## src/rtl/definitions_pkg.sv

```systemverilog
// Shared constants for the UART receive path.
// Top-level defaults for the receive byte buffer.
package definitions_pkg;

    localparam int RX_FIFO_DEPTH = 16;
    localparam int RX_FIFO_AFULL = 12;
    localparam int RX_BYTE_W     = 8;

endpackage

```

## src/rtl/uart_rx_fifo_mem.sv

```systemverilog
// Byte storage for the UART receive buffer.
// One synchronous write port, one asynchronous read port, no reset.
module uart_rx_fifo_mem
    import definitions_pkg::*;
#(
    parameter int DEPTH = RX_FIFO_DEPTH,
    parameter int AW    = $clog2(DEPTH)
) (
    input  logic                 clk,
    input  logic                 i_wr_en,
    input  logic [AW-1:0]        i_wr_addr,
    input  logic [RX_BYTE_W-1:0] i_wr_data,
    input  logic [AW-1:0]        i_rd_addr,
    output logic [RX_BYTE_W-1:0] o_rd_data
);

    logic [RX_BYTE_W-1:0] r_mem [DEPTH];

    always_ff @(posedge clk) begin
        if (i_wr_en) begin
            r_mem[i_wr_addr] <= i_wr_data;
        end
    end

    assign o_rd_data = r_mem[i_rd_addr];

endmodule

```

## src/rtl/uart_rx_fifo.sv

```systemverilog
// Receive-side FWFT byte buffer fed by the UART receiver done/out pair.
// Edge-detects rx_done, stores bytes, reports level and sticky overflow.
module uart_rx_fifo
    import definitions_pkg::*;
#(
    parameter int DEPTH       = RX_FIFO_DEPTH,
    parameter int AFULL_LEVEL = RX_FIFO_AFULL
) (
    input  logic                     clk,
    input  logic                     rstN,
    input  logic                     rx_done,
    input  logic [7:0]               rx_data,
    input  logic                     flush,
    input  logic                     ovf_clr,
    input  logic                     rd_ready,
    output logic                     rd_valid,
    output logic [7:0]               rd_data,
    output logic [$clog2(DEPTH):0]   count,
    output logic                     empty,
    output logic                     full,
    output logic                     almost_full,
    output logic                     overflow
);

    localparam int AW = $clog2(DEPTH);
    localparam int CW = AW + 1;

    localparam logic [CW-1:0] C_DEPTH = CW'(DEPTH);
    localparam logic [CW-1:0] C_AFULL = CW'(AFULL_LEVEL);

    logic          r_done_q;
    logic [AW-1:0] r_wr_ptr;
    logic [AW-1:0] r_rd_ptr;
    logic [CW-1:0] r_count;
    logic          r_overflow;

    logic          w_push;
    logic          w_pop;
    logic          w_wr_en;
    logic          w_drop;
    logic          w_empty;
    logic          w_full;
    logic [7:0]    w_mem_rd;

    assign w_empty = (r_count == '0);
    assign w_full  = (r_count == C_DEPTH);

    // done stays high until the next start bit; only its rising edge is a byte
    assign w_push  = rx_done & ~r_done_q;
    assign w_pop   = ~w_empty & rd_ready & ~flush;
    assign w_wr_en = w_push & ~flush & (~w_full | w_pop);
    assign w_drop  = w_push & ~flush & w_full & ~w_pop;

    always_ff @(posedge clk or negedge rstN) begin
        if (!rstN) begin
            r_done_q <= 1'b1;
        end else begin
            r_done_q <= rx_done;
        end
    end

    always_ff @(posedge clk or negedge rstN) begin
        if (!rstN) begin
            r_wr_ptr <= '0;
            r_rd_ptr <= '0;
            r_count  <= '0;
        end else if (flush) begin
            r_wr_ptr <= '0;
            r_rd_ptr <= '0;
            r_count  <= '0;
        end else begin
            if (w_wr_en) begin
                r_wr_ptr <= r_wr_ptr + AW'(1);
            end
            if (w_pop) begin
                r_rd_ptr <= r_rd_ptr + AW'(1);
            end
            if (w_wr_en && !w_pop) begin
                r_count <= r_count + CW'(1);
            end else if (w_pop && !w_wr_en) begin
                r_count <= r_count - CW'(1);
            end
        end
    end

    // a drop in the same cycle as ovf_clr keeps the flag set
    always_ff @(posedge clk or negedge rstN) begin
        if (!rstN) begin
            r_overflow <= 1'b0;
        end else if (flush) begin
            r_overflow <= 1'b0;
        end else if (w_drop) begin
            r_overflow <= 1'b1;
        end else if (ovf_clr) begin
            r_overflow <= 1'b0;
        end
    end

    uart_rx_fifo_mem #(
        .DEPTH     (DEPTH),
        .AW        (AW)
    ) u_mem (
        .clk       (clk),
        .i_wr_en   (w_wr_en),
        .i_wr_addr (r_wr_ptr),
        .i_wr_data (rx_data),
        .i_rd_addr (r_rd_ptr),
        .o_rd_data (w_mem_rd)
    );

    assign rd_valid    = ~w_empty;
    assign rd_data     = w_empty ? 8'h00 : w_mem_rd;
    assign count       = r_count;
    assign empty       = w_empty;
    assign full        = w_full;
    assign almost_full = (r_count >= C_AFULL);
    assign overflow    = r_overflow;

endmodule

```

## config.mk

```make
export PLATFORM = asap7
export DESIGN_NAME = uart_rx_fifo
export DESIGN_NICKNAME = d
export VERILOG_FILES = /design/src/rtl/definitions_pkg.sv /design/src/rtl/uart_rx_fifo_mem.sv /design/src/rtl/uart_rx_fifo.sv
export SDC_FILE = /design/constraint.sdc
export NUM_CORES = 1
export LEC_CHECK = 0
export ABC_AREA = 1
export BUFFER_PORTS_ARGS = -buffer_cell BUFx2_ASAP7_75t_R
export CAP_MARGIN = 20
export CORE_UTILIZATION = 47
export CORNER = BC
export DETAILED_ROUTE_END_ITERATION = 10
export GPL_ROUTABILITY_DRIVEN = 0
export PLACE_DENSITY = 0.76
export SETUP_SLACK_MARGIN = 15.0
export SLEW_MARGIN = 20
export SYNTH_ARGS = -nofsm -noshare
export SYNTH_HDL_FRONTEND = slang
export SYNTH_SLANG_ARGS = --single-unit
```

## constraint.sdc

```tcl
# times in ps, capacitances in fF
create_clock -name clk -period 810 [get_ports clk]
set_input_delay 40.5 -clock clk [delete_from_list [all_inputs] [get_ports clk]]
set_output_delay 40.5 -clock clk [all_outputs]
set_load 5 [all_outputs]
```

# Yosys cells after proc, flatten, opt, wreduce, memory -nomap -nowiden
# Memory sizes are Yosys's and may differ from the RTL's.
# Cells that the tools add are included.
classes:
  n_addsub: 4
  n_lt_le_gt_ge: 1
  n_eq_ne: 1
  muxes: 13
  bitwise_logic: 13
  reduce_logical: 9
op_table:
  columns: ["operator", "count"]
  rows:
  - ["$mux 4", 4]
  - ["$mux 5", 3]
  - ["$add 4x1->4 const B", 2]
  - ["$mux 8", 1]
  - ["$and 1x1->1", 7]
  - ["$reduce_bool 3->1", 2]
  - ["$add 5x1->5 const B", 1]
  - ["$eq 5x5->1 const B", 1]
  - ["$ge 5x4->1 const B", 1]
  - ["$logic_not 5->1", 1]
  - ["$mux 1", 5]
  - ["$not 1->1", 5]
  - ["$sub 5x1->5 const B", 1]
  - ["$reduce_bool 2->1", 2]
  - ["$logic_and 1x1->1", 2]
  - ["$logic_not 1->1", 2]
  - ["$or 1x1->1", 1]
totals:
  register_bits: 15
  ram_bits: 128
  inputBits: 14
  out_inout_bits: 18
  wordCells: 47
  memories: 1
mem_list:
  columns: ["memory", "words", "width", "rd", "rd_ports_with_merged_regs", "wr", "line_no", "rtl"]
  rows:
  - ["u_mem.r_mem", 16, 8, 1, 0, 1, "uart_rx_fifo_mem.sv:17", "logic [RX_BYTE_W-1:0] r_mem [DEPTH];"]

# Logic depth before layout (Yosys ltp)
# Gate-level depths: netlist of the first run.
logic_depth:
  word_depth: 11
  ltp_mapped: 12
  mapped_depth_nobuf: 12

# Modules after synthesis
# A second synthesis of the first run with hierarchy kept.
hier_totals:
  hier_cells: 817
  area_unflattened_um2: 109.846
modules_own_cells:
  columns: ["mod", "n_inst", "cells_per_inst", "area_per_inst_um2", "seq_area_each_um2"]
  rows:
  - ["uart_rx_fifo_mem", 1, 704, 94.580, 37.325]
  - ["uart_rx_fifo", 1, 113, 15.265, 5.686]

# Least setup slack after synthesis of the first run
# Ideal clock, no wire load.
synth_timing:
  kind: "flip-flop to flip-flop"
  startpoint: "reg r_count[2] (netlist: count[2])"
  endpoint: "reg r_count[3] (netlist: count[3])"
  setup_ps: 15.7
  arrival_ps: 291.4
  required_time_ps: 794.3
  setup_slack_ps: 502.9
  path_stages_with_launch: 12
  n_path_buf: 0
  synth_period_minus_slack_ps: 307.1
  cell_sequence: "DFFASRHQNx1 -> NAND2x2 -> NOR2x1 -> AO21x1 -> NAND2x1 -> INVx1 -> FAx1 -> INVx1 -> FAx1 -> XOR2x2 -> XOR2x2 -> OAI22x1"
synth_via:
  elab_chain_len: 9
  word_cells_on_any_way: 18
  classes_between: "add/sub (2); eq/ne (1); mux (3); bitwise (6); reduce/logical (6)"
synth_lines:
  columns: ["element", "line_no", "rtl"]
  rows:
  - ["start, declared", "uart_rx_fifo.sv:34", "logic [CW-1:0] r_count;"]
  - ["start signal, assigned", "uart_rx_fifo.sv:79", "r_count <= r_count + CW'(1);"]
  - ["start signal, assigned", "uart_rx_fifo.sv:81", "r_count <= r_count - CW'(1);"]
  - ["$logic_not 5->1", "uart_rx_fifo.sv:45", "assign w_empty = (r_count == '0);"]
  - ["$not 1->1", "uart_rx_fifo.sv:50", "assign w_pop = ~w_empty & rd_ready & ~flush;"]
  - ["$and 1x1->1 (2 in a row)", "uart_rx_fifo.sv:50", null]
  - ["$or 1x1->1", "uart_rx_fifo.sv:51", "assign w_wr_en = w_push & ~flush & (~w_full | w_pop);"]
  - ["$and 1x1->1", "uart_rx_fifo.sv:51", null]
  - ["$logic_and 1x1->1 / $logic_not 1->1 (equally long branches)", "uart_rx_fifo.sv:78, uart_rx_fifo.sv:80", null]
  - ["$mux 5 / $logic_and 1x1->1 (equally long branches)", "uart_rx_fifo.sv:78, uart_rx_fifo.sv:80", null]
  - ["$mux 5 / $reduce_bool 3->1 (equally long branches)", null, null]
# Several ways; a longest one is shown, not always the timed one. The select of a mux whose other input is x is not followed.
# A chain may end at the register's enable or synchronous reset.

# Worst setup path after layout of the first run
layout_timing:
  startpoint: "reg r_rd_ptr[0]"
  endpoint: "out rd_data[7]"
layout_via:
  elab_chain_len: 2
layout_lines:
  columns: ["element", "line_no", "rtl"]
  rows:
  - ["start, declared", "uart_rx_fifo.sv:33", "logic [AW-1:0] r_rd_ptr;"]
  - ["start signal, assigned", "uart_rx_fifo.sv:76", "r_rd_ptr <= r_rd_ptr + AW'(1);"]
  - ["$mem_v2 16x8", null, null]
  - ["$mux 8", "uart_rx_fifo.sv:112", "assign rd_data = w_empty ? 8'h00 : w_mem_rd;"]
  - ["end, declared", "uart_rx_fifo.sv:17", "output logic [7:0] rd_data,"]
# Every way passes these cells.

==> impl_metrics.env, run 1 <==
export IMPL_cts_sinks=143
export IMPL_crit_chain="BUFx3 > INVx2 > AO21x1 > AO21x1 > AO21x1 > AO21x1 > AOI21x1 > BUFx2"
export IMPL_grt_busiest_layer="M2"
export IMPL_maxCapViolCount=0
export IMPL_synth_comb_area_leader="compound AO/OA/AOI/OAI gates"
export IMPL_crit_path_end_kind="output port"
export IMPL_netlist_area_leader_share_pct=36.8
export IMPL_core_area_um2=213
export IMPL_setup_tns_ps=0
export IMPL_syn_to_final_growth_pct=7.52
export IMPL_intPower_uw=609
export IMPL_startpoint_type="flip-flop"
export IMPL_seqPwrFrac_pct=33.7
export IMPL_clkLatencyLatePin_ps=62
export IMPL_slew_headroom_pct=30.8
export IMPL_fmaxAchievable_ghz=2.16
export IMPL_critPathKind="flip-flop to output port"
export IMPL_drt_iter0_markers=118
export IMPL_io_buffers=31
export IMPL_netlist_top_cells_count="AO21x1 (169), DFFHQNx1 (128), AOI21x1 (83)"
export IMPL_wl_m4_um=188
export IMPL_switching_share_pct=34.3
export IMPL_p_comb_share_pct=35.3
export IMPL_routedLengthm2_um=787
export IMPL_m2_usage_pct=20.8
export IMPL_hpwl_mm=1.33
export IMPL_synth_compound_area_share_pct=33.1
export IMPL_cp_arrival_ps=422
export IMPL_multiInputGateArea_um2=52.0
export IMPL_cp_slowest_cell="INVx2"
export IMPL_clk_pin_slew_worst_paths_ps=12
export IMPL_peakVddDrop_uv=2840
export IMPL_dieArea_um2=279
export IMPL_hold_path_class="input port to flip-flop"
export IMPL_grt_pass1_vias=6026
export IMPL_start_util_pct=47.6
export IMPL_wirelength_mm=2.02
export IMPL_die_h_um=16.7
export IMPL_clock_path_buffers=2
export IMPL_via_per_inst=7.46
export IMPL_async_flop_share_pct=10.5
export IMPL_clkPwrFrac_pct=31.0
export IMPL_first_pass_iters=4
export IMPL_period_needed_ps=462
export IMPL_cts_tree="done"
export IMPL_ys_flop_type="DFFHQNx1"
export IMPL_yosys_warnings=1
export IMPL_drtAntennaViolNets=0
export IMPL_power_switching_uw=319
export IMPL_critPathTopFamily="buffers and inverters"
export IMPL_wl_m3_mm=1.00
export IMPL_fillers=1055
export IMPL_overflow=0
export IMPL_nets=776
export IMPL_grtUsagem3_pct=18.3
export IMPL_cts_resized=0
export IMPL_ctsHtreeMaxLevel=4
export IMPL_ys_seq_area_share_pct=42.4
export IMPL_grt_pass1_wl_mm=3.17
export IMPL_core_rowCount=54
export IMPL_synth_xor_area_share_pct=0.948
export IMPL_cp_max_fo=67
export IMPL_wire_per_inst_um=2.29
export IMPL_grt_max_degree=68
export IMPL_netlist_area_um2=101
export IMPL_worst_slew_pin_transition_ps=222
export IMPL_grtUsageTotal_pct=9.00
export IMPL_synthAdderAreaFrac_pct=0.402
export IMPL_synthTopCellsByArea="DFFHQNx1 (37%), AO21x1 (15%), AOI21x1 (9.5%)"
export IMPL_critPathBufInv=3
export IMPL_slew_violations=0
export IMPL_synth_avg_cell_area_um2=0.136
export IMPL_synth_most_common_cell="AO21x1"
export IMPL_finalClockSkew_ps=3.48
export IMPL_powerDensity_mw_per_mm2=8510
export IMPL_final_seq_area_um2=43.0
export IMPL_drc=0
export IMPL_setup_viol=0
export IMPL_via_count=6576
export IMPL_min_period_over_period_pct=57.0
export IMPL_rsz0062_at_grt="false"
export IMPL_fp_dieW_um=16.7
export IMPL_io_pins=32
export IMPL_cpPeakStageDelay_ps=93
export IMPL_critPathRequiredTime_ps=770
export IMPL_power_leakage_uw=0.0690
export IMPL_outcome="complete, no violations"
export IMPL_grt_m4_usage_pct=2.39
export IMPL_ys_ff_latch=143
export IMPL_syn_inst=746
export IMPL_drive_gt1_share_pct=24.1
export IMPL_insertedDiodeCount=0
export IMPL_cts_root_buf="BUFx4"
export IMPL_yosysUniqueCellTypes=32
export IMPL_synthSimpleGateAreaFrac_pct=16.9
export IMPL_fin_util_pct=51.1
export IMPL_crit_top_cell="AO21x1"
export IMPL_hold_violations=0
export IMPL_numCtsBuffers=17
export IMPL_yosysTopAreaCell="DFFHQNx1"
==> through the flow <==
step / hold WS, ps / area, µm² / power, µW / worst slack (ps) / cells
after floorplan: 14.7 / 102 / 600 / 503 / 760
after global placement: 35.2 / 102 / 645 / 447 / 842
after detailed placement: 35.5 / 102 / 647 / 443 / 842
after CTS: 3.20 / 109 / 929 / 376 / 881
after global routing: 1.52 / 109 / 951 / 341 / 881
final: 4.68 / 109 / 928 / 348 / 881
==> sequential cells by signal, summed over array words and instances (netlist names) <==
register / flops
r_wr_ptr: 4
u_mem.r_mem: 128
r_rd_ptr: 4
count: 5
r_done_q: 1
overflow: 1
==> cells in the final DEF (no fill, tap or decap), drive strengths merged <==
| master | instances |
|---|---|
| AO32 | 3 |
| FA | 2 |
| AND2 | 6 |
| AND3 | 4 |
| NAND2 | 87 |
| OR2 | 1 |
| DFFASRHQN | 15 |
| BUF | 61 |
| AOI211 | 1 |
| CKINVDC | 3 |
| OA31 | 1 |
| NOR2 | 74 |
| XOR2 | 6 |
| OA21 | 73 |
| OR3 | 1 |
| OAI22 | 3 |
| AND4 | 1 |
| AO21 | 169 |
| DFFHQN | 128 |
| TIEHI | 15 |
| NOR3 | 1 |
| INV | 30 |
| AOI21 | 83 |
| OAI21 | 4 |
| NAND3 | 1 |
==> power groups by stage <==
stage / combinational [µW] / clock, µW / sequential, µW
floorplan: 282 / 0 / 318
global placement: 323 / 0 / 322
detailed placement: 325 / 0 / 322
CTS: 326 / 289 / 313
global route: 339 / 298 / 314
finish: 327 / 288 / 313
==> worst min-delay path, stage by stage <==
cell and delay [ps]:
BUFx2 10, BUFx2 14, BUFx2 14
==> routing by layer <==
| metal | vias up | part of all wire [%] |
|---|---|---|
| M2 | 3659 | 39 |
| M3 | 352 | 50 |
| M5 | 0 | 2.1 |
| M4 | 33 | 9.3 |
| M7 | - | 0 |
| M1 | 2532 | - |
| M6 | 0 | 0 |
==> logic make-up (layout without fill, tap and decap cells) <==
family	after synthesis	after routing
AOI/OAI and AO/OA	337	337
and+or+nand+nor	176	176
DFF	143	143
buffers and inverters	81	94
xor gates and xnor gates	6	6
adders and majority gates	2	2
other	1	15
==> worst paths after layout <==
kind / from / endpoint / slack (ps) / cells after the start
max in group asynchronous: rstN / r_done_q / 773 / 3
min in group asynchronous: rstN / r_wr_ptr[0] / 5 / 3
min reg2reg: u_mem.r_mem[7][4] / u_mem.r_mem[7][4] / 35 / 1
max reg2reg: count[2] / count[3] / 479 / 11
min: rx_done / r_done_q / 5 / 3
max: r_rd_ptr[0] / rd_data[7] / 348 / 8
==> cell type report <==
cell class	instances	share of cell area (%)
multi-input combinational	521	47.7
sequential	143	39.4
clock buffer	21	4.10
tap	108	2.89
timing repair buffer	40	2.70
clock inverter	11	1.59
inverter	22	0.989
tie	15	0.601
==> repair_timing <==
item,4_1_cts,5_1_grt
hold endpoints to repair,18,0
hold buffers,7,0
setup buffers,0,0
Note: power is estimated with default switching activity, not from simulation.
==> run 2: changes to the inputs <==
--- a/config.mk
+++ b/config.mk
@@ -5,7 +5,7 @@
 export SDC_FILE = /design/constraint.sdc
 export NUM_CORES = 1
 export LEC_CHECK = 0
-export ABC_AREA = 1
+export ABC_AREA = 0
 export BUFFER_PORTS_ARGS = -buffer_cell BUFx2_ASAP7_75t_R
 export CAP_MARGIN = 20
 export CORE_UTILIZATION = 47
==> constraint.sdc (replaced) <==
# times in ps, capacitances in fF
create_clock -name clk -period 455 [get_ports clk]
set_input_delay 22.75 -clock clk [delete_from_list [all_inputs] [get_ports clk]]
set_output_delay 22.75 -clock clk [all_outputs]
set_load 5 [all_outputs]
==> run 2 against run 1 <==
Area after synthesis is 1.2% higher. Non-clock buffer count rose by 13. Setup slack got worse by 310 ps. Cell count fell by 3.7%. Design area is 2.1% lower. Combinational power rose by 71%. Clock-buffer cell count down 1. Power rose by 74%. Largest cell class unchanged.
==> impl_metrics.env, run 2 <==
export IMPL_nets=743
export IMPL_yosys_warnings=1
export IMPL_peakVddDrop_uv=6220
export IMPL_clkLatencyLatePin_ps=63
export IMPL_synth_avg_cell_area_um2=0.144
export IMPL_setup_tns_ps=0
export IMPL_slew_violations=0
export IMPL_via_count=6806
export IMPL_mostFrequentLayoutCells="NAND2x1 (136), OA21x2 (129), DFFHQNx1 (128)"
export IMPL_maxCapViolCount=0
export IMPL_cts_root_buf="BUFx4"
export IMPL_whs_ps=2.52
export IMPL_yosysTopAreaCell="DFFHQNx1"
export IMPL_netlist_area_um2=103
export IMPL_largest_reg_flops=128
export IMPL_synthTopCellsByArea="DFFHQNx1 (36%), OA21x2 (13%), NAND2x1 (12%)"
export IMPL_first_pass_iters=4
export IMPL_drc=0
export IMPL_drt_iter0_markers=198
export IMPL_clock_path_buffers=2
export IMPL_grtUsageTotal_pct=9.04
export IMPL_clk_pin_slew_worst_paths_ps=12
export IMPL_grt_pass1_vias=5773
export IMPL_synth_most_common_cell="NAND2x1"
export IMPL_wire_per_inst_um=2.49
export IMPL_period_needed_ps=422
export IMPL_worst_slew_pin_transition_ps=163
export IMPL_critPathKind="flip-flop to output port"
export IMPL_core_area_um2=215
export IMPL_hold_violations=0
export IMPL_outcome="complete, no violations"
export IMPL_netlist_area_leader_share_pct=36.4
export IMPL_core_rowCount=54
export IMPL_dieArea_um2=282
export IMPL_cpPeakStageDelay_ps=82
export IMPL_cp_max_fo=33
export IMPL_startpoint_type="flip-flop"
export IMPL_ctsHtreeMaxLevel=4
export IMPL_async_flop_share_pct=10.5
export IMPL_cp_arrival_ps=399
export IMPL_grt_pass1_wl_mm=3.21
export IMPL_power_leakage_uw=0.0659
export IMPL_crit_path_end_kind="output port"
export IMPL_hold_path_class="input port to flip-flop"
export IMPL_fp_dieW_um=16.8
export IMPL_slew_headroom_pct=48.9
export IMPL_insertedDiodeCount=0
export IMPL_cts_resized=0
export IMPL_fmaxAchievable_ghz=2.37
export IMPL_netlist_top_cells_count="NAND2x1 (136), OA21x2 (129), DFFHQNx1 (128)"
export IMPL_final_common_cell="NAND2x1"
export IMPL_syn_inst=712
export IMPL_drive_gt1_share_pct=42.8
export IMPL_ys_flop_type="DFFHQNx1"
export IMPL_yosysUniqueCellTypes=43
export IMPL_hold_depth=4
export IMPL_fillers=1007
export IMPL_drtAntennaViolNets=0
export IMPL_multiInputGateArea_um2=50.1
export IMPL_io_buffers=31
export IMPL_setup_viol=0
export IMPL_min_period_over_period_pct=92.7
export IMPL_finalClockSkew_ps=4.36
export IMPL_wirelength_mm=2.11
export IMPL_rsz0062_at_grt="false"
export IMPL_max_flop_register="u_mem.r_mem"
export IMPL_start_util_pct=47.8
export IMPL_hpwl_mm=1.44
export IMPL_cts_tree="done"
export IMPL_die_h_um=16.8
export IMPL_io_pins=32
export IMPL_via_per_inst=8.03
export IMPL_cp_slowest_cell="DFFASRHQNx1"
export IMPL_critPathRequiredTime_ps=432
export IMPL_numCtsBuffers=17
export IMPL_crit_chain="INVx1 > BUFx3 > NOR2x1 > AO222x2 > OA211x2 > AOI211x1 > BUFx2"
export IMPL_powerDensity_mw_per_mm2=15100
export IMPL_final_seq_area_um2=43.0
export IMPL_overflow=0
export IMPL_cts_sinks=143
export IMPL_rr_worst_depth=10
export IMPL_syn_to_final_growth_pct=4.06
export IMPL_grt_max_degree=39
export IMPL_ys_seq_area_share_pct=41.9
export IMPL_ys_ff_latch=143
[run 2: kinds of logic (layout without fill, tap and decap cells)]
family / count (synthesis) / count (layout) / synth area share [%]
other: 1 / 15 / 0.0426
and+or+nand+nor: 225 / 225 / 19.9
DFF: 143 / 143 / 41.9
xor gates and xnor gates: 3 / 3 / 0.469
AOI/OAI and AO/OA: 247 / 247 / 28.0
buffers and inverters: 91 / 105 / 9.25
adders and majority gates: 2 / 2 / 0.398
[run 2: final timing paths]
path / from / slack (ps) / to
worst min register to register: u_mem.r_mem[14][4] / 45 / u_mem.r_mem[14][4]
min in group asynchronous: rstN / 12 / count[3]
worst min-delay path: flush / 3 / count[4]
worst max-delay path: r_rd_ptr[1] / 33 / rd_data[2]
max in group asynchronous: rstN / 410 / r_done_q
worst max register to register: count[2] / 105 / count[3]
[run 2: critical path: cells and delay by family, from the launching register on]
kind            cells  cell delay, ps
simple gates        1              72
flops               1              82
compound gates      3              84
buf+inv             3              77
[run 2: layout make-up]
cell class                      count  area share [%]
Clock inverter                     12           0.942
Sequential cell                   143            40.3
Tie cell                           15           0.614
Multi-Input combinational cell    477            46.9
Inverter                           20           0.915
Clock buffer                       20            3.75
Timing Repair Buffer               53            3.66
Tap cell                          108            2.95
[run 2: where the power goes]
group | total [µW] | internal (µW) | switching, µW
sequential | 588 | 533 | 55.4
clock | 465 | 262 | 204
combinational | 559 | 260 | 299
total | 1610 | 1050 | 558
[run 2: timing repair]
item | CTS | global route
endpoints found under the hold margin | 119 | 8
setup buffers | 0 | 0
hold buffers | 17 | 2
[run 2: routing by layer]
metal | wire (µm) | global-route usage, % | up-vias | share of wire (%)
M2 | 854 | 23.6 | 3764 | 40
M6 | 0 | 0 | 0 | 0
M3 | 951 | 16.2 | 488 | 45
M7 | 0 | 0 | - | 0
M4 | 278 | 3.05 | 39 | 13
M5 | 27 | 1.51 | 0 | 1.3
M1 | - | - | 2515 | -
[run 2: per-stage QoR]
| stage | cell area [µm²] | total power, µW | util, % | setup WS, ps | cells |
|---|---|---|---|---|---|
| after global placement | 100 | 1150 | 46.7 | 113 | 797 |
| after CTS | 107 | 1610 | 49.6 | 47.5 | 846 |
| after floorplan | 103 | 1070 | - | 148 | 726 |
| final | 107 | 1610 | 49.7 | 33.3 | 848 |
| after detailed placement | 100 | 1150 | 46.7 | 109 | 797 |
| after global routing | 107 | 1650 | 49.7 | 24.6 | 848 |
==> run 3: changes to the inputs <==
--- a/config.mk
+++ b/config.mk
@@ -14,6 +14,7 @@
 export GPL_ROUTABILITY_DRIVEN = 0
 export PLACE_DENSITY = 0.76
 export SETUP_SLACK_MARGIN = 15.0
+export SKIP_CTS_REPAIR_TIMING = 1
 export SLEW_MARGIN = 20
 export SYNTH_ARGS = -nofsm -noshare
 export SYNTH_HDL_FRONTEND = slang
==> constraint.sdc (replaced) <==
# times in ps, capacitances in fF
create_clock -name clk -period 455 [get_ports clk]
set_input_delay 45.5 -clock clk [delete_from_list [all_inputs] [get_ports clk]]
set_output_delay 45.5 -clock clk [all_outputs]
set_load 5 [all_outputs]
==> run 3 against run 2 <==
Cell count fell by 1.4%. Non-clock buffer count shrank 12. Sequential share of layout area shrank 0.12 points. Setup slack gained 38 ps. Wire length decreased by 5.7%. Design area increased by 0.29%. Sequential power shrank 0.7%. Power up 5.6%. Maximum frequency rose by 9.8%. Global-route usage down 0.42 points. Die area is the same. Clock-buffer cell count rose by 4.
==> impl_metrics.env, run 3 (same netlist as run 2, synthesis figures left out) <==
export IMPL_rr_worst_depth=10
export IMPL_core_rowCount=54
export IMPL_whs_ps=4.33
export IMPL_rrSetupSlack_ps=109
export IMPL_min_period_over_period_pct=84.4
export IMPL_critPathRequiredTime_ps=410
export IMPL_grt_pass1_vias=5974
export IMPL_period_needed_ps=384
export IMPL_cts_sinks=143
export IMPL_min_from="ovf_clr"
export IMPL_hold_path_class="input port to flip-flop"
export IMPL_hpwl_mm=1.29
export IMPL_nets=731
export IMPL_via_per_inst=8.04
export IMPL_grt_max_degree=33
export IMPL_worstReg2RegStart="count[2]"
export IMPL_wire_per_inst_um=2.38
export IMPL_setup_tns_ps=0
export IMPL_largest_reg_flops=128
export IMPL_wl_m4_um=219
export IMPL_clk_pin_slew_worst_paths_ps=13
export IMPL_fin_util_pct=49.8
export IMPL_ctsHtreeMaxLevel=4
export IMPL_startpoint_type="flip-flop"
export IMPL_drtAntennaViolNets=0
export IMPL_clock_path_buffers=2
export IMPL_finalClockSkew_ps=4.85
export IMPL_syn_to_final_growth_pct=4.36
export IMPL_wirelength_mm=1.99
export IMPL_fp_dieW_um=16.8
export IMPL_cts_root_buf="BUFx4"
export IMPL_final_common_cell="NAND2x1"
export IMPL_mostFrequentLayoutCells="NAND2x1 (136), OA21x2 (129), DFFHQNx1 (128)"
export IMPL_setup_viol=0
export IMPL_clkPwrFrac_pct=32.8
export IMPL_seqPwrFrac_pct=34.3
export IMPL_powerDensity_mw_per_mm2=15900
export IMPL_dieArea_um2=282
export IMPL_cts_tree="done"
export IMPL_via_count=6720
export IMPL_fin_cells=836
export IMPL_drc=0
export IMPL_place_inst=798
export IMPL_drt_iter0_markers=152
export IMPL_drive_gt1_share_pct=41.9
export IMPL_outcome="complete, no violations"
export IMPL_max_flop_register="u_mem.r_mem"
export IMPL_p_comb_share_pct=32.8
export IMPL_first_pass_iters=4
export IMPL_peakVddDrop_uv=6180
export IMPL_numCtsBuffers=17
export IMPL_die_h_um=16.8
export IMPL_timing_rr_end="count[3]"
export IMPL_hold_violations=0
export IMPL_wl_m3_um=940
export IMPL_power_leakage_uw=0.0668
export IMPL_clkLatencyLatePin_ps=63
export IMPL_switching_share_pct=32.7
export IMPL_io_buffers=31
export IMPL_fmaxAchievable_ghz=2.60
export IMPL_cp_max_fo=32
export IMPL_cp_arrival_ps=339
export IMPL_grtUsageTotal_pct=8.62
export IMPL_io_pins=32
export IMPL_start_util_pct=47.8
export IMPL_crit_path_end_kind="output port"
export IMPL_hold_depth=3
export IMPL_routedLengthm2_um=796
export IMPL_insertedDiodeCount=0
export IMPL_critPathKind="flip-flop to output port"
export IMPL_maxCapViolCount=0
export IMPL_hold_path_endpoint="overflow"
export IMPL_rsz0062_at_grt="false"
export IMPL_overflow=0
export IMPL_slew_headroom_pct=52.5
export IMPL_grt_pass1_wl_mm=3.11
export IMPL_slew_violations=0
export IMPL_intPower_uw=1150
export IMPL_worst_slew_pin_transition_ps=152
export IMPL_core_area_um2=215
export IMPL_power_switching_uw=557
[run 3: cell types whose count changed in the layout (fill, tap and decap cells not counted)]
cell    change
BUFx24      +3
INVx6       +1
INVx4       -5
BUFx3       +1
BUFx12      +1
BUFx4f      +1
BUFx2      -13
BUFx8       -1
[run 3: worst max-delay path, stage by stage, from the launching register on]
cell         delay (ps)
DFFASRHQNx1          73
INVx1                22
NOR2x1               66
AO222x2              48
OA211x2              24
AOI211x1             12
BUFx2                23
[run 3: how the worst max path moves through the flow]
stage	start	end	slack (ps)	cells after the start
2_1_floorplan	count[2]	count[3]	148	12
3_3_place_gp	count[2]	count[3]	120	10
3_5_place_dp	count[2]	count[3]	113	10
4_1_cts	r_rd_ptr[1]	rd_data[7]	74	6
5_1_grt	r_rd_ptr[1]	rd_data[5]	59	6
6_report	r_rd_ptr[1]	rd_data[0]	71	6
[run 3: routing by layer]
| layer | vias to the layer above | GRT usage, % | share of wire (%) |
|---|---|---|---|
| M1 | 2491 | - | - |
| M2 | 3765 | 20.8 | 40 |
| M3 | 426 | 16.4 | 47 |
| M4 | 38 | 3.03 | 11 |
| M5 | 0 | 2.09 | 1.7 |
| M6 | 0 | 0 | 0 |
| M7 | - | 0 | 0 |
[run 3: stage by stage]
stage	cell area, µm²	power (µW)	worst slack (ps)
finish	107	1700	70.9
global route	107	1740	58.8
CTS	107	1700	73.8
detailed placement	101	1150	113
global placement	101	1150	120
floorplan	103	1070	148
[run 3: cell type report]
class,count,area (µm²)
inverter,20,0.977
fill,978,108
timing repair buffer,41,3.05
clock buffer,24,5.50
sequential,143,43.0
tie,15,0.656
tap,108,3.15
multi-input combinational,477,50.1
clock inverter,8,0.685
[run 3: power groups by stage]
stage | Combinational [µW] | Clock (µW) | Sequential [µW]
finish | 559 | 559 | 584
global route | 580 | 577 | 587
CTS | 557 | 561 | 585
detailed placement | 554 | 0 | 598
global placement | 550 | 0 | 597
floorplan | 478 | 0 | 588
